The PDK used here is IHP SG13G2 with a modified .lib file: the timing, capacitance and power values were changed, while the .lef, .gds and wire RC files are unchanged. All results below are for the modified .lib, and differ from what the original PDK gives.

===== config.mk =====
export PLATFORM = ihp-sg13g2
export DESIGN_NAME = adt7420_i2c_responder
export DESIGN_NICKNAME = d
export VERILOG_FILES = /design/src/rtl/adt7420_pkg.sv /design/src/rtl/i2c_bus_sync.sv /design/src/rtl/adt7420_i2c_responder.sv
export SDC_FILE = /design/constraint.sdc
export NUM_CORES = 1
export LEC_CHECK = 0
export BUFFER_PORTS_ARGS = -buffer_cell sg13g2_buf_2
export CORE_AREA = 18 18 113 116
export DETAILED_ROUTE_END_ITERATION = 10
export DIE_AREA = 0 0 131 134
export GPL_TIMING_DRIVEN = 0
export LIB_FILES = /design/modified/sg13g2_stdcell_typ_1p20V_25C.lib
export PLACE_DENSITY_LB_ADDON = 0.05
export SYNTH_ARGS = -nofsm -noshare
export SYNTH_HDL_FRONTEND = slang
export SYNTH_SLANG_ARGS = --single-unit

===== constraint.sdc =====
create_clock -name clk_100MHz -period 1.3 [get_ports clk_100MHz]
set_clock_uncertainty 0.1 [all_clocks]
set_input_delay 0.13 -clock clk_100MHz [delete_from_list [all_inputs] [get_ports clk_100MHz]]
set_output_delay 0.13 -clock clk_100MHz [all_outputs]
set_load 0.02 [all_outputs]

===== src/rtl/adt7420_pkg.sv =====
// Shared types and constants for the ADT7420 I2C responder.
// Latency: n/a (declarations only).
// Backpressure: n/a.
package adt7420_pkg;

    typedef enum logic [2:0] {
        IDLE,
        ADDR,
        ADDR_ACK,
        WR_DATA,
        WR_ACK,
        RD_DATA,
        RD_ACK,
        WAIT_STOP
    } state_t;

    localparam logic [6:0] ADT7420_ADDR = 7'h4B;

    localparam logic [7:0] TEMP_MSB = 8'h00;
    localparam logic [7:0] TEMP_LSB = 8'h01;
    localparam logic [7:0] CONFIG   = 8'h03;
    localparam logic [7:0] ID       = 8'h0B;
    localparam logic [7:0] ID_VALUE = 8'hCB;

    // Register file as seen by a read at the given pointer.
    function automatic logic [7:0] reg_read(input logic [7:0] ptr, input logic [15:0] snap);
        case (ptr)
            TEMP_MSB: reg_read = snap[15:8];
            TEMP_LSB: reg_read = snap[7:0];
            CONFIG:   reg_read = 8'h00;
            ID:       reg_read = ID_VALUE;
            default:  reg_read = 8'h00;
        endcase
    endfunction

endpackage


===== src/rtl/i2c_bus_sync.sv =====
// Bus conditioning: SCL/SDA synchronizers, edge/START/STOP strobes, delayed SDA driver.
// Latency: 3 clocks pad-to-strobe consumption; sda_oe follows drv_i HOLD_CYCLES clocks after scl_fall.
// Backpressure: none; SCL low must exceed HOLD_CYCLES+4 clocks for the output to settle in time.
module i2c_bus_sync
    import adt7420_pkg::*;
#(
    parameter int HOLD_CYCLES = 30
) (
    input  logic clk_i,
    input  logic rst_i,
    input  logic scl_i,
    input  logic sda_i,
    input  logic drv_i,
    output logic sda_o,
    output logic scl_rise_o,
    output logic scl_fall_o,
    output logic start_o,
    output logic stop_o,
    output logic sda_oe_o
);

    localparam int CW = $clog2(HOLD_CYCLES + 1);

    logic          scl_s1_q, scl_s2_q, scl_h_q;
    logic          sda_s1_q, sda_s2_q, sda_h_q;
    logic [CW-1:0] cnt_q, cnt_d;
    logic          oe_q, oe_d;

    // Two-flop synchronizers plus one history flop; idle bus level is high.
    always_ff @(posedge clk_i or posedge rst_i) begin
        if (rst_i) begin
            scl_s1_q <= 1'b1;
            scl_s2_q <= 1'b1;
            scl_h_q  <= 1'b1;
            sda_s1_q <= 1'b1;
            sda_s2_q <= 1'b1;
            sda_h_q  <= 1'b1;
        end else begin
            scl_s1_q <= scl_i;
            scl_s2_q <= scl_s1_q;
            scl_h_q  <= scl_s2_q;
            sda_s1_q <= sda_i;
            sda_s2_q <= sda_s1_q;
            sda_h_q  <= sda_s2_q;
        end
    end

    assign sda_o      = sda_s2_q;
    assign scl_rise_o = scl_s2_q & ~scl_h_q;
    assign scl_fall_o = ~scl_s2_q & scl_h_q;
    assign start_o    = scl_s2_q & scl_h_q & sda_h_q & ~sda_s2_q;
    assign stop_o     = scl_s2_q & scl_h_q & ~sda_h_q & sda_s2_q;
    assign sda_oe_o   = oe_q;

    // Hold counter: each SCL fall re-arms it, expiry copies the FSM's wanted drive to the pad.
    always_comb begin
        cnt_d = cnt_q;
        oe_d  = oe_q;
        if (start_o || stop_o) begin
            cnt_d = '0;
            oe_d  = 1'b0;
        end else if (scl_fall_o) begin
            cnt_d = CW'(HOLD_CYCLES);
        end else if (cnt_q != '0) begin
            cnt_d = cnt_q - CW'(1);
            if (cnt_q == CW'(1)) begin
                oe_d = drv_i;
            end
        end
    end

    // Output register; reset releases SDA without waiting for a clock.
    always_ff @(posedge clk_i or posedge rst_i) begin
        if (rst_i) begin
            cnt_q <= '0;
            oe_q  <= 1'b0;
        end else begin
            cnt_q <= cnt_d;
            oe_q  <= oe_d;
        end
    end

endmodule


===== src/rtl/adt7420_i2c_responder.sv =====
// ADT7420 I2C target emulation serving a snapshot of temp_value; ADT7420_RESP_POINTER_EN adds a register pointer.
// Latency: bus events act 3 clocks after the pad edge; SDA updates HOLD_CYCLES clocks after each SCL fall.
// Backpressure: none; the controller owns SCL, this target never stretches the clock.
module adt7420_i2c_responder
    import adt7420_pkg::*;
#(
    parameter logic [6:0] DEV_ADDR    = ADT7420_ADDR,
    parameter int         HOLD_CYCLES = 30
) (
    input  logic        clk_100MHz,
    input  logic        reset,
    input  logic        scl,
    input  logic        sda_in,
    output logic        sda_oe,
    input  logic [15:0] temp_value,
    output logic        busy,
    output logic        rd_done,
    output logic        ack_fail
);

    logic        scl_rise, scl_fall, start_det, stop_det, sda_s;
    state_t      state_q, state_d;
    logic [3:0]  bitcnt_q, bitcnt_d;
    logic [6:0]  shreg_q, shreg_d;
    logic        rw_q, rw_d;
    logic [15:0] snap_q, snap_d;
    logic [7:0]  ptr_q, ptr_d;
    logic        drv_q, drv_d;
    logic        busy_q, busy_d;
    logic        rd_done_q, rd_done_d;
    logic        ack_fail_q, ack_fail_d;
    logic [7:0]  rd_byte;

    i2c_bus_sync #(.HOLD_CYCLES(HOLD_CYCLES)) u_sync (
        .clk_i      (clk_100MHz),
        .rst_i      (reset),
        .scl_i      (scl),
        .sda_i      (sda_in),
        .drv_i      (drv_q),
        .sda_o      (sda_s),
        .scl_rise_o (scl_rise),
        .scl_fall_o (scl_fall),
        .start_o    (start_det),
        .stop_o     (stop_det),
        .sda_oe_o   (sda_oe)
    );

    // Without the pointer feature ptr only toggles between the two temperature bytes.
    assign rd_byte  = reg_read(ptr_q, snap_q);
    assign busy     = busy_q;
    assign rd_done  = rd_done_q;
    assign ack_fail = ack_fail_q;

`ifdef ADT7420_RESP_POINTER_EN
    logic first_q, first_d;

    // Marks the first write byte after an address match as the pointer byte.
    always_ff @(posedge clk_100MHz or posedge reset) begin
        if (reset) first_q <= 1'b0;
        else       first_q <= first_d;
    end
`endif

    // State register.
    always_ff @(posedge clk_100MHz or posedge reset) begin
        if (reset) begin
            state_q    <= IDLE;
            bitcnt_q   <= '0;
            shreg_q    <= '0;
            rw_q       <= 1'b0;
            snap_q     <= '0;
            ptr_q      <= TEMP_MSB;
            drv_q      <= 1'b0;
            busy_q     <= 1'b0;
            rd_done_q  <= 1'b0;
            ack_fail_q <= 1'b0;
        end else begin
            state_q    <= state_d;
            bitcnt_q   <= bitcnt_d;
            shreg_q    <= shreg_d;
            rw_q       <= rw_d;
            snap_q     <= snap_d;
            ptr_q      <= ptr_d;
            drv_q      <= drv_d;
            busy_q     <= busy_d;
            rd_done_q  <= rd_done_d;
            ack_fail_q <= ack_fail_d;
        end
    end

    // Protocol FSM: sample on SCL rise, choose next SDA drive on SCL fall; START/STOP win.
    always_comb begin
        state_d    = state_q;
        bitcnt_d   = bitcnt_q;
        shreg_d    = shreg_q;
        rw_d       = rw_q;
        snap_d     = snap_q;
        ptr_d      = ptr_q;
        drv_d      = drv_q;
        busy_d     = busy_q;
        rd_done_d  = 1'b0;
        ack_fail_d = 1'b0;
`ifdef ADT7420_RESP_POINTER_EN
        first_d    = first_q;
`endif
        if (start_det) begin
            state_d  = ADDR;
            bitcnt_d = '0;
            drv_d    = 1'b0;
        end else if (stop_det) begin
            state_d = IDLE;
            drv_d   = 1'b0;
            busy_d  = 1'b0;
        end else begin
            case (state_q)
                ADDR: begin
                    if (scl_rise) begin
                        shreg_d  = {shreg_q[5:0], sda_s};
                        bitcnt_d = bitcnt_q + 4'd1;
                        if (bitcnt_q == 4'd7) begin
                            if (shreg_q == DEV_ADDR) begin
                                state_d = ADDR_ACK;
                                rw_d    = sda_s;
                                snap_d  = temp_value;
                                busy_d  = 1'b1;
`ifdef ADT7420_RESP_POINTER_EN
                                first_d = 1'b1;
`else
                                ptr_d   = TEMP_MSB;
`endif
                            end else begin
                                state_d    = WAIT_STOP;
                                ack_fail_d = 1'b1;
                                busy_d     = 1'b0;
                            end
                        end
                    end
                end
                ADDR_ACK: begin
                    if (scl_fall) begin
                        if (bitcnt_q == 4'd8) begin
                            drv_d    = 1'b1;
                            bitcnt_d = 4'd9;
                        end else begin
                            bitcnt_d = '0;
                            if (rw_q) begin
                                state_d = RD_DATA;
                                drv_d   = ~rd_byte[7];
                            end else begin
                                state_d = WR_DATA;
                                drv_d   = 1'b0;
                            end
                        end
                    end
                end
                RD_DATA: begin
                    if (scl_rise) begin
                        bitcnt_d = bitcnt_q + 4'd1;
                    end else if (scl_fall) begin
                        if (bitcnt_q == 4'd8) begin
                            state_d = RD_ACK;
                            drv_d   = 1'b0;
                        end else begin
                            drv_d = ~rd_byte[~bitcnt_q[2:0]];
                        end
                    end
                end
                RD_ACK: begin
                    if (scl_rise && bitcnt_q == 4'd8) begin
`ifdef ADT7420_RESP_POINTER_EN
                        ptr_d = ptr_q + 8'd1;
`else
                        ptr_d = (ptr_q == TEMP_MSB) ? TEMP_LSB : TEMP_MSB;
`endif
                        if (sda_s) begin
                            state_d   = WAIT_STOP;
                            rd_done_d = 1'b1;
                        end else begin
                            bitcnt_d = 4'd9;
                        end
                    end else if (scl_fall && bitcnt_q == 4'd9) begin
                        state_d  = RD_DATA;
                        bitcnt_d = '0;
                        drv_d    = ~rd_byte[7];
                    end
                end
                WR_DATA: begin
                    if (scl_rise) begin
                        shreg_d  = {shreg_q[5:0], sda_s};
                        bitcnt_d = bitcnt_q + 4'd1;
                        if (bitcnt_q == 4'd7) begin
                            state_d = WR_ACK;
`ifdef ADT7420_RESP_POINTER_EN
                            if (first_q) begin
                                ptr_d   = {shreg_q, sda_s};
                                first_d = 1'b0;
                            end
`endif
                        end
                    end
                end
                WR_ACK: begin
                    if (scl_fall) begin
`ifdef ADT7420_RESP_POINTER_EN
                        if (bitcnt_q == 4'd8) begin
                            drv_d    = 1'b1;
                            bitcnt_d = 4'd9;
                        end else begin
                            state_d  = WR_DATA;
                            drv_d    = 1'b0;
                            bitcnt_d = '0;
                        end
`else
                        state_d = WAIT_STOP;
                        drv_d   = 1'b0;
`endif
                    end
                end
                default: begin
                    drv_d = 1'b0;
                end
            endcase
        end
    end

endmodule

===== ihp-sg13g2_excerpts/config.mk =====
# From ihp-sg13g2/config.mk (excerpt)
# A value set with ?= is a default, which the design's own settings replace.
export DONT_USE_CELLS += \
sg13g2_lgcp_1 \
sg13g2_sighold \
sg13g2_slgcp_1 \
sg13g2_dfrbp_2
export MIN_ROUTING_LAYER    ?= Metal2
export MAX_ROUTING_LAYER    ?= Metal5

===== ihp-sg13g2_excerpts/tech.lef =====
# From ihp-sg13g2/lef/sg13g2_tech.lef (excerpt)
LAYER Metal2
  TYPE ROUTING ;
  DIRECTION VERTICAL ;
  PITCH 0.48 ;
  WIDTH 0.20 ;
END Metal2
LAYER Metal3
  TYPE ROUTING ;
  DIRECTION HORIZONTAL ;
  PITCH 0.42 ;
  WIDTH 0.20 ;
END Metal3
LAYER Metal4
  TYPE ROUTING ;
  DIRECTION VERTICAL ;
  PITCH 0.48 ;
  WIDTH 0.20 ;
END Metal4
LAYER Metal5
  TYPE ROUTING ;
  DIRECTION HORIZONTAL ;
  PITCH 0.42 ;
  WIDTH 0.20 ;
END Metal5
# From ihp-sg13g2/lef/sg13g2_stdcell.lef (excerpt)
SITE CoreSite
  CLASS CORE ;
  SIZE 0.48 BY 3.78 ;
END CoreSite

===== ihp-sg13g2_excerpts/setRC.tcl =====
# From ihp-sg13g2/setRC.tcl (excerpt)
# Resistance in kohm and capacitance in pF, per um of wire. Final timing uses extracted values instead.
set_layer_rc -layer Metal2 -resistance 2.53519E-03 -capacitance 1.69121E-04
set_layer_rc -layer Metal3 -resistance 1.54329E-03 -capacitance 1.82832E-04
set_layer_rc -layer Metal4 -resistance 6.31424E-04 -capacitance 1.66454E-04
set_layer_rc -layer Metal5 -resistance 6.84051E-04 -capacitance 8.57431E-05
set_wire_rc -signal -resistance 2.07259E-03 -capacitance 1.73072E-04
set_wire_rc -clock -resistance 2.48603E-03 -capacitance 1.44812E-04

===== ihp-sg13g2_excerpts/modified/cells.lib =====
/* modified .lib: these are not the original PDK's values */
/* An excerpt, not the whole library; the values are the modified ones that the flow read. Cells:
   for some kinds of gate, the type with the most total area after synthesis of run 1. Some cells of
   the worst setup path after layout of run 1 are included. Some of that path's arcs have their
   delay table, with only the index points near the path's slews and loads. The other tables are
   samples, cut to their first index points. Other cells, attributes and tables are omitted. */
/* /design/modified/sg13g2_stdcell_typ_1p20V_25C.lib (modified) */
library (sg13g2_stdcell_typ_1p20V_25C) {
  delay_model : table_lookup;
  capacitive_load_unit (1,pf);
  leakage_power_unit : "1pW";
  time_unit : "1ns";
  voltage_unit : "1V";
  nom_voltage : 1.2;
  power_lut_template (POWER_7x7ds1) {
    variable_1 : input_transition_time;
    variable_2 : total_output_net_capacitance;
  }
  lu_table_template (TIMING_DELAY_7x7ds1) {
    variable_1 : input_net_transition;
    variable_2 : total_output_net_capacitance;
  }
  power_lut_template (passive_POWER_7x1ds1) {
    variable_1 : input_transition_time;
  }
  cell (sg13g2_a21oi_1) {
    area : 9.072;
    cell_leakage_power : 179.729;
    pin (Y) {
      direction : "output";
      function : "!((A1*A2)+B1)";
      max_capacitance : 0.3;
      timing () {
        related_pin : "A1";
        timing_sense : negative_unate;
        timing_type : combinational;
        cell_rise (TIMING_DELAY_7x7ds1) {
          index_1 ("0.0186, 0.0966, 0.174");
          index_2 ("0.001, 0.0234, 0.039");
          values ( \
            "0.0450338, 0.171555, 0.257987", \
            "0.0697419, 0.202716, 0.289554", \
            "0.0832671, 0.228914, 0.316858" \
          );
        }
      }
      internal_power () {
        related_pin : "B1";
        rise_power (POWER_7x7ds1) {
          index_1 ("0.0186, 0.0966, 0.174");
          index_2 ("0.001, 0.0234, 0.039");
          values ( \
            "0.0020284, 0.00243311, 0.00239577", \
            "0.00197463, 0.00220801, 0.00225145", \
            "0.00211392, 0.00213877, 0.00219259" \
          );
        }
      }
    }
    pin (A1) {
      direction : "input";
      capacitance : 0.00217002;
    }
    pin (A2) {
      direction : "input";
      capacitance : 0.00219563;
    }
    pin (B1) {
      direction : "input";
      capacitance : 0.00207237;
    }
  }
  cell (sg13g2_and2_1) {
    area : 9.072;
    cell_leakage_power : 108.712;
    pin (X) {
      direction : "output";
      function : "(A*B)";
      max_capacitance : 0.3;
      timing () {
        related_pin : "A";
        timing_sense : positive_unate;
        timing_type : combinational;
        cell_rise (TIMING_DELAY_7x7ds1) {
          index_1 ("0.0186, 0.0966");
          index_2 ("0.001, 0.0234, 0.039");
          values ( \
            "0.0483972, 0.0986099, 0.130513", \
            "0.0718957, 0.122819, 0.154667" \
          );
        }
      }
    }
    pin (A) {
      direction : "input";
      capacitance : 0.00249171;
    }
    pin (B) {
      direction : "input";
      capacitance : 0.0024854;
    }
  }
  cell (sg13g2_buf_16) {
    area : 45.36;
    cell_leakage_power : 1994.96;
    pin (X) {
      direction : "output";
      function : "A";
      max_capacitance : 4.8;
    }
    pin (A) {
      direction : "input";
      capacitance : 0.0119349;
    }
  }
  cell (sg13g2_buf_4) {
    area : 14.5152;
    pin (X) {
      direction : "output";
      function : "A";
      max_capacitance : 1.2;
      timing () {
        related_pin : "A";
        timing_sense : positive_unate;
        timing_type : combinational;
        cell_fall (TIMING_DELAY_7x7ds1) {
          index_1 ("0.0966, 0.174, 0.3294");
          index_2 ("0.001, 0.0936");
          values ( \
            "0.090859, 0.1502", \
            "0.113318, 0.174557", \
            "0.145276, 0.210923" \
          );
        }
      }
    }
    pin (A) {
      direction : "input";
      capacitance : 0.00259151;
    }
  }
  cell (sg13g2_dfrbpq_1) {
    area : 48.9888;
    cell_leakage_power : 658.566;
    pin (Q) {
      direction : "output";
      function : "IQ";
      max_capacitance : 0.3;
    }
    pin (CLK) {
      direction : "input";
      capacitance : 0.00193878;
      internal_power () {
        rise_power (passive_POWER_7x1ds1) {
          index_1 ("0.0186, 0.0966, 0.174");
          values ( \
            "0.0167911, 0.016204, 0.0162441" \
          );
        }
      }
    }
    pin (D) {
      direction : "input";
      capacitance : 0.000993734;
    }
    pin (RESET_B) {
      direction : "input";
      capacitance : 0.00356066;
    }
    ff (IQ,IQN) {
      clear : "RESET_B'";
      clocked_on : "CLK";
      next_state : "D";
    }
  }
  cell (sg13g2_dfrbpq_2) {
    area : 50.8032;
    pin (Q) {
      direction : "output";
      function : "IQ";
      max_capacitance : 0.6;
      timing () {
        related_pin : "CLK";
        timing_sense : non_unate;
        timing_type : rising_edge;
        cell_rise (TIMING_DELAY_7x7ds1) {
          index_1 ("0.0186, 0.0966");
          index_2 ("0.001, 0.0468, 0.078");
          values ( \
            "0.144032, 0.205751, 0.243211", \
            "0.176324, 0.238035, 0.275467" \
          );
        }
      }
    }
    pin (CLK) {
      direction : "input";
      capacitance : 0.00194534;
    }
    pin (D) {
      direction : "input";
      capacitance : 0.000996296;
    }
    pin (RESET_B) {
      direction : "input";
      capacitance : 0.0035915;
    }
    ff (IQ,IQN) {
      clear : "RESET_B'";
      clocked_on : "CLK";
      next_state : "D";
    }
  }
  cell (sg13g2_inv_1) {
    area : 5.4432;
    cell_leakage_power : 88.2045;
    pin (Y) {
      direction : "output";
      function : "!(A)";
      max_capacitance : 0.3;
      timing () {
        related_pin : "A";
        timing_sense : negative_unate;
        timing_type : combinational;
        cell_rise (TIMING_DELAY_7x7ds1) {
          index_1 ("0.0186, 0.0966, 0.174");
          index_2 ("0.001, 0.0234, 0.039");
          values ( \
            "0.0271454, 0.112064, 0.169141", \
            "0.0525801, 0.16814, 0.227491", \
            "0.0652863, 0.21256, 0.278833" \
          );
        }
      }
    }
    pin (A) {
      direction : "input";
      capacitance : 0.00243733;
    }
  }
  cell (sg13g2_mux2_1) {
    area : 18.144;
    cell_leakage_power : 347.338;
    pin (X) {
      direction : "output";
      function : "(!S*A0)+(S*A1)";
      max_capacitance : 0.3;
      timing () {
        related_pin : "A0";
        timing_sense : positive_unate;
        timing_type : combinational;
        cell_rise (TIMING_DELAY_7x7ds1) {
          index_1 ("0.0186, 0.0966, 0.174");
          index_2 ("0.001, 0.0234, 0.039");
          values ( \
            "0.0575442, 0.108982, 0.141314", \
            "0.0834113, 0.135091, 0.167494", \
            "0.101014, 0.153344, 0.185851" \
          );
        }
      }
      internal_power () {
        related_pin : "S";
        rise_power (POWER_7x7ds1) {
          index_1 ("0.0186, 0.0966, 0.174");
          index_2 ("0.001, 0.0234");
          values ( \
            "0.0084414, 0.00879535", \
            "0.00835645, 0.00869246", \
            "0.00832743, 0.0085976" \
          );
        }
      }
    }
    pin (A0) {
      direction : "input";
      capacitance : 0.00208541;
    }
    pin (A1) {
      direction : "input";
      capacitance : 0.00216346;
    }
    pin (S) {
      direction : "input";
      capacitance : 0.00378773;
    }
  }
  cell (sg13g2_nand2_1) {
    area : 7.2576;
    cell_leakage_power : 120.243;
    pin (Y) {
      direction : "output";
      function : "!(A*B)";
      max_capacitance : 0.3;
    }
    pin (A) {
      direction : "input";
      capacitance : 0.0031168;
    }
    pin (B) {
      direction : "input";
      capacitance : 0.00321637;
    }
  }
  cell (sg13g2_nand2b_1) {
    area : 9.072;
    pin (Y) {
      direction : "output";
      function : "!(!A_N*B)";
      max_capacitance : 0.3;
      timing () {
        related_pin : "A_N";
        timing_sense : positive_unate;
        timing_type : combinational;
        cell_rise (TIMING_DELAY_7x7ds1) {
          index_1 ("0.0966, 0.174, 0.3294");
          index_2 ("0.001, 0.0234, 0.039");
          values ( \
            "0.0862955, 0.153, 0.197145", \
            "0.10754, 0.174854, 0.21893", \
            "0.137474, 0.207051, 0.251038" \
          );
        }
      }
    }
    pin (A_N) {
      direction : "input";
      capacitance : 0.00242155;
    }
    pin (B) {
      direction : "input";
      capacitance : 0.0032674;
    }
  }
  cell (sg13g2_nand4_1) {
    area : 10.8864;
    pin (Y) {
      direction : "output";
      function : "!(A*B*C*D)";
      max_capacitance : 0.3;
      timing () {
        related_pin : "A";
        timing_sense : negative_unate;
        timing_type : combinational;
        cell_fall (TIMING_DELAY_7x7ds1) {
          index_1 ("0.0186, 0.0966, 0.174");
          index_2 ("0.001, 0.0234");
          values ( \
            "0.0577136, 0.238572", \
            "0.0841166, 0.272196", \
            "0.10272, 0.305772" \
          );
        }
      }
      timing () {
        related_pin : "D";
        timing_sense : negative_unate;
        timing_type : combinational;
        cell_fall (TIMING_DELAY_7x7ds1) {
          index_1 ("0.0186, 0.0966, 0.174");
          index_2 ("0.001, 0.0234");
          values ( \
            "0.0837859, 0.263499", \
            "0.109882, 0.292885", \
            "0.127765, 0.31657" \
          );
        }
      }
    }
    pin (A) {
      direction : "input";
      capacitance : 0.00310071;
    }
    pin (B) {
      direction : "input";
      capacitance : 0.00325117;
    }
    pin (C) {
      direction : "input";
      capacitance : 0.0032714;
    }
    pin (D) {
      direction : "input";
      capacitance : 0.00323929;
    }
  }
  cell (sg13g2_nor2b_1) {
    area : 9.072;
    cell_leakage_power : 164.125;
    pin (Y) {
      direction : "output";
      function : "!(A+!B_N)";
      max_capacitance : 0.3;
    }
    pin (A) {
      direction : "input";
      capacitance : 0.00251419;
    }
    pin (B_N) {
      direction : "input";
      capacitance : 0.0019487;
    }
  }
  cell (sg13g2_nor2b_2) {
    area : 12.7008;
    pin (Y) {
      direction : "output";
      function : "!(A+!B_N)";
      max_capacitance : 0.6;
      timing () {
        related_pin : "B_N";
        timing_sense : positive_unate;
        timing_type : combinational;
        cell_rise (TIMING_DELAY_7x7ds1) {
          index_1 ("0.0186, 0.0966, 0.174");
          index_2 ("0.001, 0.0468, 0.078");
          values ( \
            "0.105267, 0.286736, 0.407065", \
            "0.156223, 0.33785, 0.458561", \
            "0.190052, 0.372742, 0.493407" \
          );
        }
      }
    }
    pin (A) {
      direction : "input";
      capacitance : 0.00487762;
    }
    pin (B_N) {
      direction : "input";
      capacitance : 0.0023052;
    }
  }
  cell (sg13g2_nor4_2) {
    area : 21.7728;
    pin (Y) {
      direction : "output";
      function : "!(A+B+C+D)";
      max_capacitance : 0.6;
      timing () {
        related_pin : "B";
        timing_sense : negative_unate;
        timing_type : combinational;
        cell_rise (TIMING_DELAY_7x7ds1) {
          index_1 ("0.0186, 0.0966");
          index_2 ("0.001, 0.0468");
          values ( \
            "0.142579, 0.51082", \
            "0.176574, 0.546597" \
          );
        }
      }
    }
    pin (A) {
      direction : "input";
      capacitance : 0.00495264;
    }
    pin (B) {
      direction : "input";
      capacitance : 0.00491676;
    }
    pin (C) {
      direction : "input";
      capacitance : 0.00487797;
    }
    pin (D) {
      direction : "input";
      capacitance : 0.00475921;
    }
  }
  cell (sg13g2_o21ai_1) {
    area : 9.072;
    cell_leakage_power : 93.7136;
    pin (Y) {
      direction : "output";
      function : "!((A1+A2)*B1)";
      max_capacitance : 0.3;
      timing () {
        related_pin : "A1";
        timing_sense : negative_unate;
        timing_type : combinational;
        cell_rise (TIMING_DELAY_7x7ds1) {
          index_1 ("0.0186, 0.0966");
          index_2 ("0.001, 0.0234, 0.039");
          values ( \
            "0.0581521, 0.194555, 0.287956", \
            "0.082953, 0.222748, 0.316395" \
          );
        }
      }
    }
    pin (A1) {
      direction : "input";
      capacitance : 0.00313554;
    }
    pin (A2) {
      direction : "input";
      capacitance : 0.00310676;
    }
    pin (B1) {
      direction : "input";
      capacitance : 0.00298496;
    }
  }
  cell (sg13g2_or2_1) {
    area : 9.072;
    cell_leakage_power : 155.108;
    pin (X) {
      direction : "output";
      function : "(A+B)";
      max_capacitance : 0.3;
      timing () {
        related_pin : "A";
        timing_sense : positive_unate;
        timing_type : combinational;
        cell_rise (TIMING_DELAY_7x7ds1) {
          index_1 ("0.0186, 0.0966, 0.174");
          index_2 ("0.001, 0.0234");
          values ( \
            "0.0603124, 0.130905", \
            "0.100078, 0.17123", \
            "0.125722, 0.197804" \
          );
        }
      }
    }
    pin (A) {
      direction : "input";
      capacitance : 0.00222187;
    }
    pin (B) {
      direction : "input";
      capacitance : 0.00206741;
    }
  }
  cell (sg13g2_xnor2_1) {
    area : 14.5152;
    cell_leakage_power : 208.401;
    pin (Y) {
      direction : "output";
      function : "!(A^B)";
      max_capacitance : 0.3;
      timing () {
        related_pin : "A";
        timing_sense : non_unate;
        timing_type : combinational;
        cell_rise (TIMING_DELAY_7x7ds1) {
          index_1 ("0.0186, 0.0966, 0.174");
          index_2 ("0.001, 0.0234");
          values ( \
            "0.0549401, 0.188279", \
            "0.0827572, 0.220769", \
            "0.100038, 0.248831" \
          );
        }
      }
    }
    pin (A) {
      direction : "input";
      capacitance : 0.00539692;
    }
    pin (B) {
      direction : "input";
      capacitance : 0.00488478;
    }
  }
}

The following results are with the modified .lib, not the original.
== The excerpt's cells in the synthesized netlist of run 1 ==
Instances and area
  dfrbpq_1: count 48, total area 2351.5 µm²
  mux2_1: count 27, total area 489.9 µm²
  a21oi_1: count 18, total area 163.3 µm²
  o21ai_1: count 16, total area 145.2 µm²
  nand2_1: count 19, total area 137.9 µm²
  nor2b_1: count 11, total area 99.8 µm²
  nand4_1: count 9, total area 98.0 µm²
  buf_16: count 2, total area 90.7 µm²
  nand2b_1: count 9, total area 81.6 µm²
  inv_1: count 14, total area 76.2 µm²
  buf_4: count 5, total area 72.6 µm²
  nor4_2: count 3, total area 65.3 µm²
  or2_1: count 3, total area 27.2 µm²
  xnor2_1: count 1, total area 14.5 µm²
  nor2b_2: count 1, total area 12.7 µm²
  and2_1: count 1, total area 9.1 µm²
  types not in the excerpt (14): count 54, total area 667.6 µm²
  all cells: count 241, total area 4603.0 µm²

== Worst setup path after layout of run 1, arc by arc ==
With extracted wires. A load is pins plus wire; the timer also models wire resistance, so a delay can differ from the table's value at that load.
Launch
  kind: register to register
  clock arrival at the launching flip-flop: 0.1911 ns
Arc by arc
  dfrbpq_2: arc CLK to Q, transitions rise to rise, wire delay to the input 0.0000 ns, slew at the input 0.0381 ns, load 0.0167 pF, cell delay 0.1731 ns, output arrival 0.3641 ns
  nor2b_2: arc B_N to Y, transitions rise to rise, wire delay to the input 0.0003 ns, slew at the input 0.0402 ns, load 0.0147 pF, cell delay 0.1735 ns, output arrival 0.5379 ns
  nand4_1: arc D to Y, transitions rise to fall, wire delay to the input 0.0002 ns, slew at the input 0.1020 ns, load 0.0083 pF, cell delay 0.1709 ns, output arrival 0.7090 ns
  nand4_1: arc C to Y, transitions fall to rise, wire delay to the input 0.0001 ns, slew at the input 0.1294 ns, load 0.0039 pF, cell delay 0.0841 ns, output arrival 0.7932 ns
  nand4_1: arc A to Y, transitions rise to fall, wire delay to the input 0.0000 ns, slew at the input 0.0588 ns, load 0.0092 pF, cell delay 0.1391 ns, output arrival 0.9323 ns
  buf_4: arc A to X, transitions fall to fall, wire delay to the input 0.0002 ns, slew at the input 0.1370 ns, load 0.0258 pF, cell delay 0.1186 ns, output arrival 1.0511 ns
  nor4_2: arc B to Y, transitions fall to rise, wire delay to the input 0.0004 ns, slew at the input 0.0338 ns, load 0.0038 pF, cell delay 0.1715 ns, output arrival 1.2229 ns
  nand2b_1: arc A_N to Y, transitions rise to rise, wire delay to the input 0.0000 ns, slew at the input 0.1411 ns, load 0.0016 pF, cell delay 0.1002 ns, output arrival 1.3231 ns
At the end point
  arrival: 1.3232 ns
  data required time: 1.2949 ns
  setup slack: -0.0282 ns

The following results are with the modified .lib, not the original.
==> results of run 1 <==
==> layer usage <==
metal,global-route usage (%),up-vias,share of wire [%]
Metal4,0.248,6,7.0
Metal5,0,-,0.51
Metal2,20.1,1010,53
Metal3,10.4,118,40
Metal1,-,1147,-
==> cells in the mapped netlist, drive strengths merged, types with 2 or more instances <==
master and instances:
buf 15, nand3b 2, dfrbpq 48, o21ai 16
inv 14, a22oi 3, nand2b 9, nor2b 12
nand4 9, or2 3, mux2 27, nor2 11
a21oi 18, a21o 3, nor3 5, mux4 4
nor4 6, nand2 19, a221oi 4, nand3 10
==> through the flow <==
step	power [mW]	TNS, ps	instance area (sq um)	setup slack (ps)	hold slack [ps]
3_3_place_gp	4.63	-18760	4810	-335	56.6
4_1_cts	5.54	-39.0	5950	-7.58	67.0
2_1_floorplan	4.42	0	4600	16.9	56.1
5_1_grt	5.81	-1340	6060	-140	71.7
6_report	5.61	-243	6060	-28.2	65.5
3_5_place_dp	4.67	-10830	4930	-665	59.3
==> flip-flops by register name (all words and copies together) (netlist names), 3 cells and up <==
register      count
bitcnt_q          4
shreg_q           7
snap_q           16
state_q           3
u_sync.cnt_q      5
==> placed cells by master, fill, tap and decap left out, drive strengths merged <==
cell type / instances
buf: 122
dfrbpq: 48
mux2: 27
nand2: 19
a21oi: 18
dlygate4sd3: 18
o21ai: 16
inv: 14
nor2b: 12
nor2: 11
nand3: 10
nand4: 9
nand2b: 9
nor4: 6
nor3: 5
a221oi: 4
mux4: 4
or2: 3
a21o: 3
a22oi: 3
nand3b: 2
xnor2: 1
and2: 1
or4: 1
==> path summary, 6_finish.rpt <==
kind	cells past startpoint	slack [ps]	endpoint
min in group asynchronous	3	180	state_q[2]$_DFFE_PP0P_
min reg2reg	0	70	u_sync.scl_s2_q$_DFF_PP1_
max in group asynchronous	5	520	ack_fail$_DFF_PP0_
max reg2reg	7	-30	bitcnt_q[1]$_DFFE_PP0P_
max	7	-30	bitcnt_q[1]$_DFFE_PP0P_
min	0	70	u_sync.scl_s2_q$_DFF_PP1_
==> power by group through the flow <==
stage / Sequential, mW / Clock (mW) / Combinational, mW
floorplan: 3.60 / 0 / 0.826
CTS: 3.62 / 0.613 / 1.31
global placement: 3.63 / 0 / 1.00
detailed placement: 3.62 / 0 / 1.05
finish: 3.63 / 0.592 / 1.38
global route: 3.65 / 0.670 / 1.49
==> critical path, delay by kind of cell, from the launching register on <==
kind          cells  cell delay [ps]
buf+inv           1              120
flops             1              170
simple gates      6              830
==> area by class of cell <==
| type | count | share of cell area (%) |
|---|---|---|
| Timing Repair Buffer | 120 | 21.1 |
| Buffer | 11 | 3.53 |
| Clock buffer | 9 | 2.16 |
| Sequential cell | 48 | 39.0 |
| Multi-Input combinational cell | 164 | 32.8 |
| Inverter | 14 | 1.44 |
==> cell families after synthesis <==
logic type	after synthesis	synth area share (%)
AO/OA/AOI/OAI	44	9.50
AND/OR/NAND/NOR	88	17.9
buffers and inverters	29	7.25
flip-flops	48	51.1
XOR/XNOR	1	0.315
multiplexers	31	14.0
==> what timing repair did <==
| item | 4_1_cts | 5_1_grt |
|---|---|---|
| setup buffers | 65 | 20 |
| setup endpoints to repair | 28 | 28 |
| pin swaps | 15 | 16 |
| endpoints found under the hold margin | 18 | 0 |
| gates cloned | 0 | 0 |
| hold buffers | 18 | 0 |
| resized for setup | 49 | 28 |
==> results.py, run 1 <==
metrics = {
    "finish": {
        "diodes": 0,
        "multi_input_area_sq_mm": 0.00199,
        "fillers": 398,
        "fin_util_pct": 67.8,
        "drive_above_1_share_pct": 24.6,
        "nNetsFinal": 388,
        "finalNonFillerCells": 366,
        "regArea_sq_mm": 0.00236,
        "area_growth_pct": 31.6,
    },
    "worst_hold_path": {
        "worstHoldPathType": "flip-flop to flip-flop",
        "min_from": "u_sync.scl_s1_q$_DFF_PP1_",
    },
    "cts": {
        "clkLatencyLatePin_ps": 190,
        "clk_path_buf_depth": 2,
        "cts_sinks": 48,
        "cts_max_level": 3,
        "clockRootBuffer": "buf_4",
        "clk_pin_slew_ps": 40,
        "numCtsBuffers": 9,
        "cts_tree": "built",
    },
    "yosys": {
        "yosys_warnings": 1,
        "synth_nets": 261,
        "yosys.cell_types.count": 30,
        "netlist_area_sq_mm": 0.00460,
        "synth_area_per_cell_sq_um": 19.1,
        "ys_ff_latch": 48,
        "ys_seq_area_share_pct": 51.1,
        "synth_ff_type": "dfrbpq_1",
        "synth_top_area_share_pct": 51.1,
        "yosys.area.top_type": "dfrbpq_1",
        "netlist_instances": 241,
        "netlist_top_cells_area": "dfrbpq_1 (51%), mux2_1 (11%), a21oi_1 (3.5%)",
    },
    "pwr": {
        "seq_power_share_pct": 64.8,
        "peakVddDrop_mv": 7.91,
        "p_switching_mw": 0.932,
        "intPower_mw": 4.67,
        "switching_share_pct": 16.6,
        "combPwrFrac_pct": 24.7,
        "p_leak_nw": 348,
        "power_density_mw_per_mm2": 925,
        "clockPowerShare_pct": 10.6,
    },
    "die": {
        "tap_cells": 0,
        "start_util_pct": 51.5,
        "die_x_microns": 131,
        "die_h_microns": 134,
        "rows": 25,
        "io_pins": 24,
        "core_area_sq_mm": 0.00894,
        "dieArea_sq_mm": 0.0176,
    },
    "drt": {
        "drt.antenna.violating_nets": 0,
        "viasPerCell": 6.23,
        "drt-initial-drc-count": 203,
        "dr_total_vias": 2281,
        "drt-metal2-wl_microns": 4770,
        "metal4WireLength_microns": 631,
        "metal3_wirelength_microns": 3620,
        "routed_wl_microns": 9060,
        "first_pass_iters": 4,
        "wl_per_cell_microns": 24.7,
        "drcViolationCount": 0,
    },
    "grt": {
        "grt_pass1_vias": 2268,
        "grt_overflow": 0,
        "grt_pass1_wl_microns": 14200,
        "grtUsageTotal_pct": 7.31,
        "grt_max_degree": 9,
        "antenna_found_initial": 0,
    },
    "timing": {
        "setup_slack_ps": -28.2,
        "rsz0062_at_grt": "true",
        "drv_fanout": 0,
        "setup_viol": 15,
        "slew_headroom_pct": 88.5,
        "worst_pin_slew_ps": 289,
        "max_freq_ghz": 0.753,
        "fin_crit_sh_pct": 102,
        "slew_violations": 0,
        "period_minus_slack_ps": 1330,
        "finalHoldViolCount": 0,
    },
    "worst_setup_path": {
        "r2r-start": "bitcnt_q[3]$_DFFE_PP0P_",
        "critPathMaxFanout": 7,
        "cp.required_ps": 1290,
        "cp_common_cell": "nand4_1",
        "cp-end-kind": "flip-flop",
        "cp-startpoint": "bitcnt_q[3]$_DFFE_PP0P_",
        "path_class": "flip-flop to flip-flop",
        "critPathMaxStageDelay_ps": 170,
        "crit_chain": "nor2b_2 > nand4_1 > nand4_1 > nand4_1 > buf_4 > nor4_2 > nand2b_1",
        "cp-start-kind": "flip-flop",
        "cp_slowest_cell": "dfrbpq_2",
        "crit_arrival_ps": 1320,
    },
    "placement": {
        "place_inst": 280,
        "port_buffers": 23,
        "gp_congestion": 0.496,
        "dp_hpwl_microns": 5680,
    },
    "outcome": {
        "violations": "negative setup slack",
        "outcome": "finished, violations left",
    },
    "run": {
        "cap_violations": 0,
    },
}
No activity file was read; power rests on OpenSTA's default activity.
==> inputs of run 2 (changes only) <==
- CORE_AREA: 18 18 113 116 -> 18 18 114 117
- DIE_AREA: 0 0 131 134 -> 0 0 132 135
- SKIP_LAST_GASP: not set -> 1
- SYNTH_HIERARCHICAL: not set -> 1
The following results are with the modified .lib, not the original.
==> results.py, run 2 <==
metrics = {
    "finish": {
        "final_common_cell": "buf_1",
        "top_regs": "snap_q x16, shreg_q x7, u_sync/cnt_q x5",
        "final_area_sq_mm": 0.00641,
        "fillers": 379,
        "final_cell_mix": "buf_1 (60), dfrbpq_1 (40), buf_2 (39)",
        "drive_above_1_share_pct": 27.0,
        "nNetsFinal": 407,
        "largest_register_ff_count": 16,
        "regMostFlops": "snap_q",
        "area_growth_pct": 33.2,
        "diodes": 0,
        "finalNonFillerCells": 385,
    },
    "yosys": {
        "synth_nets": 278,
        "synth_top_area_share_pct": 48.9,
        "synth_commonest_cells": "dfrbpq_1 (48), mux2_1 (27), a21oi_1 (17), inv_1 (16), o21ai_1 (15)",
        "yosysMostFrequentCell": "dfrbpq_1",
        "yosys_warnings": 4,
        "ys_ff_latch": 48,
        "netlist_area_sq_mm": 0.00481,
        "synth_ff_type": "dfrbpq_1",
        "netlist_instances": 258,
        "yosys.cell_types.count": 33,
        "ys_seq_area_share_pct": 48.9,
        "netlist_top_cells_area": "dfrbpq_1 (49%), mux2_1 (10%), a21oi_1 (3.2%)",
        "yosys.area.top_type": "dfrbpq_1",
        "synth_area_per_cell_sq_um": 18.6,
    },
    "cts": {
        "numCtsBuffers": 9,
        "cts_sinks": 48,
        "cts_max_level": 3,
        "clockRootBuffer": "buf_4",
        "clk_pin_slew_ps": 40,
        "cts_tree": "built",
        "clkLatencyLatePin_ps": 200,
        "clk_path_buf_depth": 2,
    },
    "timing": {
        "max_freq_ghz": 0.756,
        "finalHoldViolCount": 0,
        "drv_fanout": 0,
        "setup_slack_ps": -22.3,
        "period_minus_slack_ps": 1320,
        "worst_pin_slew_ps": 246,
        "slew_violations": 0,
        "rsz0062_at_grt": "true",
        "slew_headroom_pct": 90.2,
        "setup_viol": 9,
        "fin_crit_sh_pct": 102,
        "final.setup.tns_ps": -83.3,
    },
    "outcome": {
        "outcome": "finished, violations left",
        "violations": "negative setup slack",
    },
    "die": {
        "rows": 25,
        "start_util_pct": 53.3,
        "die_x_microns": 132,
        "dieArea_sq_mm": 0.0178,
        "die_h_microns": 135,
        "io_pins": 24,
        "tap_cells": 0,
        "core_area_sq_mm": 0.00903,
    },
    "grt": {
        "antenna_found_initial": 0,
        "grtUsageTotal_pct": 7.59,
        "grt_overflow": 0,
        "grt_pass1_wl_microns": 15100,
        "grt_max_degree": 9,
        "grt_pass1_vias": 2419,
    },
    "drt": {
        "drt.antenna.violating_nets": 0,
        "drcViolationCount": 0,
        "drt-initial-drc-count": 144,
        "viasPerCell": 6.29,
        "routed_wl_microns": 9890,
        "first_pass_iters": 4,
        "wl_per_cell_microns": 25.7,
        "dr_total_vias": 2420,
    },
    "run": {
        "cap_violations": 0,
    },
    "worst_setup_path": {
        "cp.required_ps": 1290,
        "cp-end-kind": "flip-flop",
        "critPathMaxStageDelay_ps": 170,
        "critPathMaxFanout": 4,
        "path_class": "flip-flop to flip-flop",
        "cp_slowest_cell": "nor4_2",
        "cp-start-kind": "flip-flop",
        "cp_common_cell": "buf_2",
        "crit_arrival_ps": 1310,
        "crit_chain": "buf_8 > nand2b_2 > buf_2 > nor4_2 > buf_2 > or4_1 > nand4_1 > buf_2 > mux2_1",
    },
    "pwr": {
        "p_switching_mw": 1.05,
        "power_density_mw_per_mm2": 955,
        "switching_share_pct": 17.2,
        "clockPowerShare_pct": 9.9,
        "p_leak_nw": 329,
        "combPwrFrac_pct": 28.1,
        "seq_power_share_pct": 62.0,
        "intPower_mw": 5.07,
        "peakVddDrop_mv": 8.00,
    },
    "placement": {
        "place_area_sq_mm": 0.00516,
        "dp_hpwl_microns": 6010,
        "place_inst": 300,
        "gp_congestion": 0.475,
        "port_buffers": 23,
    },
    "worst_hold_path": {
        "worstHoldPathType": "flip-flop to flip-flop",
    },
}
==> run 2: per-layer routing <==
| layer | vias up | track usage (%) | routed length (microns) |
|---|---|---|---|
| Metal5 | - | 0 | 0 |
| Metal4 | 0 | 0.246 | 694 |
| Metal3 | 106 | 11.3 | 4050 |
| Metal2 | 1104 | 20.1 | 5150 |
| Metal1 | 1210 | - | - |
==> run 2: critical path, delay by kind of cell (launching register included) <==
kind / cells / cell delay, ps
AND/OR/NAND/NOR: 4 / 490
flip-flops: 1 / 150
buffers and inverters: 4 / 380
multiplexers: 1 / 90
==> run 2: through the flow <==
step           hold WS, ps  total power [mW]  setup slack [ps]  utilization [%]
4_1_cts               62.3              5.91             -22.9             68.0
6_report              64.9              6.12             -22.3             71.0
3_5_place_dp          56.9              5.09              -632             57.1
5_1_grt               71.2              6.34             -81.8             71.0
2_1_floorplan         56.1              4.80              35.8                -
3_3_place_gp          56.7              5.04              -218             55.6
==> run 2: cells by family (layout without fill, tap and decap cells) <==
family	count (synthesis)	after routing	synth area share (%)
AO/OA/AOI/OAI	43	43	9.01
XOR/XNOR	1	1	0.302
buffers and inverters	33	160	7.36
flip-flops	48	48	48.9
multiplexers	31	31	13.4
AND/OR/NAND/NOR	102	102	21.1
==> run 2: final timing paths <==
path                                           start                   endpoint  slack, ps  cells after the start
min in group asynchronous                      reset   u_sync/sda_h_q$_DFF_PP1_        150                      3
max                           state_q[2]$_DFFE_PP0P_     state_q[1]$_DFFE_PP0P_        -20                      9
min reg2reg                u_sync/scl_s1_q$_DFF_PP1_  u_sync/scl_s2_q$_DFF_PP1_         60                      0
max reg2reg                   state_q[2]$_DFFE_PP0P_     state_q[1]$_DFFE_PP0P_        -20                      9
max in group asynchronous                      reset     shreg_q[6]$_DFFE_PP0P_        430                      6
min                        u_sync/scl_s1_q$_DFF_PP1_  u_sync/scl_s2_q$_DFF_PP1_         60                      0
==> run 2: final cells by class <==
cell class | count | area, sq um | area share (%)
buffer | 12 | 225 | 3.51
clock buffer | 9 | 131 | 2.04
inverter | 16 | 99.8 | 1.56
multi-input combinational | 177 | 2210 | 34.5
sequential | 48 | 2370 | 36.9
timing repair buffer | 123 | 1370 | 21.4
==> run 2: repair_timing <==
action / CTS / global route
setup buffers: 51 / 19
gates resized for setup: 41 / 36
hold buffers: 18 / 0
endpoints found under the hold margin: 18 / 0
pin swaps: 17 / 24
endpoints found under the setup margin: 35 / 34
==> run 2: power groups by stage <==
stage	registers, mW	clock network (mW)	logic, mW
after floorplan	3.76	0	1.04
after global placement	3.79	0	1.25
final	3.79	0.605	1.72
after detailed placement	3.79	0	1.29
after CTS	3.77	0.616	1.52
after global routing	3.82	0.674	1.84
==> inputs of run 3 (changes only) <==
- BUFFER_PORTS_ARGS: -buffer_cell sg13g2_buf_2 -> not set
- CORE_AREA: 18 18 114 117 -> 18 18 112 115
- DIE_AREA: 0 0 132 135 -> 0 0 130 133
- DONT_BUFFER_PORTS: not set -> 1
- clock period: 1.3 -> 1.2 ns (I/O delays scaled with it)
The following results are with the modified .lib, not the original.
==> results.py, run 3 (synthesized netlist as in run 2, its figures left out) <==
metrics = {
    "drt": {
        "viasPerCell": 6.49,
        "wl_per_cell_microns": 27.0,
        "drt.antenna.violating_nets": 0,
        "drcViolationCount": 0,
        "routed_wl_microns": 9760,
        "metal3_wirelength_microns": 3930,
        "metal4WireLength_microns": 640,
        "drt-initial-drc-count": 152,
        "drt-metal2-wl_microns": 5180,
        "first_pass_iters": 4,
        "dr_total_vias": 2349,
    },
    "worst_setup_path": {
        "cp-start-kind": "flip-flop",
        "regToRegSetupSlack_ps": -110,
        "cp-end-kind": "flip-flop",
        "reg2reg_to": "state_q[0]$_DFFE_PP0P_",
        "cp_slowest_cell": "nor4_2",
        "cp_common_cell": "nor4_2",
        "cp_top_family": "simple AND/OR/NAND/NOR gates",
        "critPathMaxStageDelay_ps": 210,
        "r2r-start": "u_sync/scl_h_q$_DFF_PP1_",
        "rr_worst_depth": 7,
        "path_class": "flip-flop to flip-flop",
        "critPathMaxFanout": 4,
        "crit_chain": "nor2b_2 > inv_2 > nor4_2 > buf_1 > nor4_2 > a221oi_1 > mux2_1",
        "cp.buffers_inverters": 2,
        "cp.required_ps": 1210,
        "crit_arrival_ps": 1320,
    },
    "timing": {
        "fin_crit_sh_pct": 110,
        "max_freq_ghz": 0.761,
        "period_minus_slack_ps": 1310,
        "slew_violations": 0,
        "drv_fanout": 0,
        "slew_headroom_pct": 90.6,
        "setup_viol": 27,
        "worst_pin_slew_ps": 235,
        "finalHoldViolCount": 0,
        "rsz0062_at_grt": "true",
        "final.setup.tns_ps": -2280,
        "setup_slack_ps": -115,
        "holdWs_ps": 67.1,
    },
    "die": {
        "rows": 25,
        "die_x_microns": 130,
        "core_area_sq_mm": 0.00885,
        "tap_cells": 0,
        "dieArea_sq_mm": 0.0173,
        "start_util_pct": 54.4,
        "die_h_microns": 133,
        "io_pins": 24,
    },
    "grt": {
        "grtUsageTotal_pct": 7.66,
        "grt_overflow": 0,
        "grt_max_degree": 9,
        "antenna_found_initial": 0,
        "grt_pass1_wl_microns": 14700,
        "grt_pass1_vias": 2308,
    },
    "finish": {
        "final_cell_mix": "buf_1 (59), dfrbpq_1 (40), mux2_1 (27)",
        "top_regs": "snap_q x16, shreg_q x7, u_sync/cnt_q x5",
        "nNetsFinal": 384,
        "final_common_cell": "buf_1",
        "regMostFlops": "snap_q",
        "largest_register_ff_count": 16,
        "drive_above_1_share_pct": 24.6,
        "area_growth_pct": 28.9,
        "diodes": 0,
        "fillers": 382,
        "fin_util_pct": 70.1,
    },
    "cts": {
        "clkLatencyLatePin_ps": 200,
        "cts_sinks": 48,
        "cts_max_level": 3,
        "clk_path_buf_depth": 2,
        "cts_tree": "built",
        "clk_pin_slew_ps": 40,
        "numCtsBuffers": 9,
        "clockRootBuffer": "buf_4",
    },
    "outcome": {
        "violations": "negative setup slack",
        "outcome": "finished, violations left",
    },
    "pwr": {
        "power_density_mw_per_mm2": 1040,
        "clockPowerShare_pct": 10.1,
        "p_switching_mw": 1.10,
        "p_leak_nw": 326,
        "combPwrFrac_pct": 25.7,
        "peakVddDrop_mv": 6.62,
        "switching_share_pct": 17.1,
        "seq_power_share_pct": 64.2,
        "intPower_mw": 5.34,
    },
    "worst_hold_path": {
        "worstHoldPathType": "flip-flop to flip-flop",
        "min_from": "u_sync/sda_s1_q$_DFF_PP1_",
        "worstHoldEndpoint": "u_sync/sda_o$_DFF_PP1_",
        "hold_depth": 0,
    },
    "run": {
        "cap_violations": 0,
    },
    "placement": {
        "dp_hpwl_microns": 5990,
        "port_buffers": 0,
        "gp_congestion": 0.487,
    },
}
-- run 3: cell count changes in the layout (fill, tap and decap cells not counted), sizes merged --
cell and delta:
buf -23
-- run 3: how the worst max path moves through the flow --
stage	depth (start not counted)	endpoint	from
2_1_floorplan	6	state_q[0]$_DFFE_PP0P_	u_sync/scl_h_q$_DFF_PP1_
3_3_place_gp	8	snap_q[4]$_DFFE_PP0P_	u_sync/sda_o$_DFF_PP1_
3_5_place_dp	11	snap_q[4]$_DFFE_PP0P_	bitcnt_q[1]$_DFFE_PP0P_
4_1_cts	11	snap_q[4]$_DFFE_PP0P_	bitcnt_q[1]$_DFFE_PP0P_
5_1_grt	8	state_q[1]$_DFFE_PP0P_	u_sync/scl_h_q$_DFF_PP1_
6_report	7	state_q[0]$_DFFE_PP0P_	u_sync/scl_h_q$_DFF_PP1_
-- run 3: metal layers --
layer / track usage [%] / vias up / share of wire [%]
Metal5: 0 / - / 0
Metal4: 0.417 / 0 / 6.6
Metal3: 10.8 / 114 / 40
Metal2: 20.9 / 1061 / 53
Metal1: - / 1174 / -
-- run 3: power by group through the flow --
stage                     combinational (mW)  clock, mW  sequential, mW
final                                   1.65      0.650            4.13
after global routing                    1.76      0.726            4.17
after CTS                               1.67      0.672            4.11
after detailed placement                1.36          0            4.12
after global placement                  1.31          0            4.11
after floorplan                         1.13          0            4.07
-- run 3: area by class of cell --
| class | instances | area (sq um) | share of cell area [%] |
|---|---|---|---|
| sequential | 48 | 2370 | 38.2 |
| multi-input combinational | 177 | 2250 | 36.3 |
| timing repair buffer | 102 | 1190 | 19.2 |
| buffer | 10 | 163 | 2.63 |
| clock buffer | 9 | 131 | 2.11 |
| inverter | 16 | 96.2 | 1.55 |
-- run 3: timing repair --
action / in CTS / in global routing
cloned: 0 / 0
endpoints found under the setup margin: 36 / 35
hold buffers: 18 / 0
gates resized for setup: 52 / 25
pin swaps: 30 / 28
endpoints found under the hold margin: 18 / 0
setup buffers: 58 / 21
-- run 3: metrics by stage --
step / power (mW) / worst slack [ps] / instances / instance area, sq um
4_1_cts: 6.45 / -132 / 346 / 5990
3_3_place_gp: 5.42 / -276 / 258 / 4830
3_5_place_dp: 5.48 / -732 / 275 / 4950
2_1_floorplan: 5.21 / 2.53 / 258 / 4830
5_1_grt: 6.66 / -183 / 362 / 6200
6_report: 6.44 / -115 / 362 / 6200
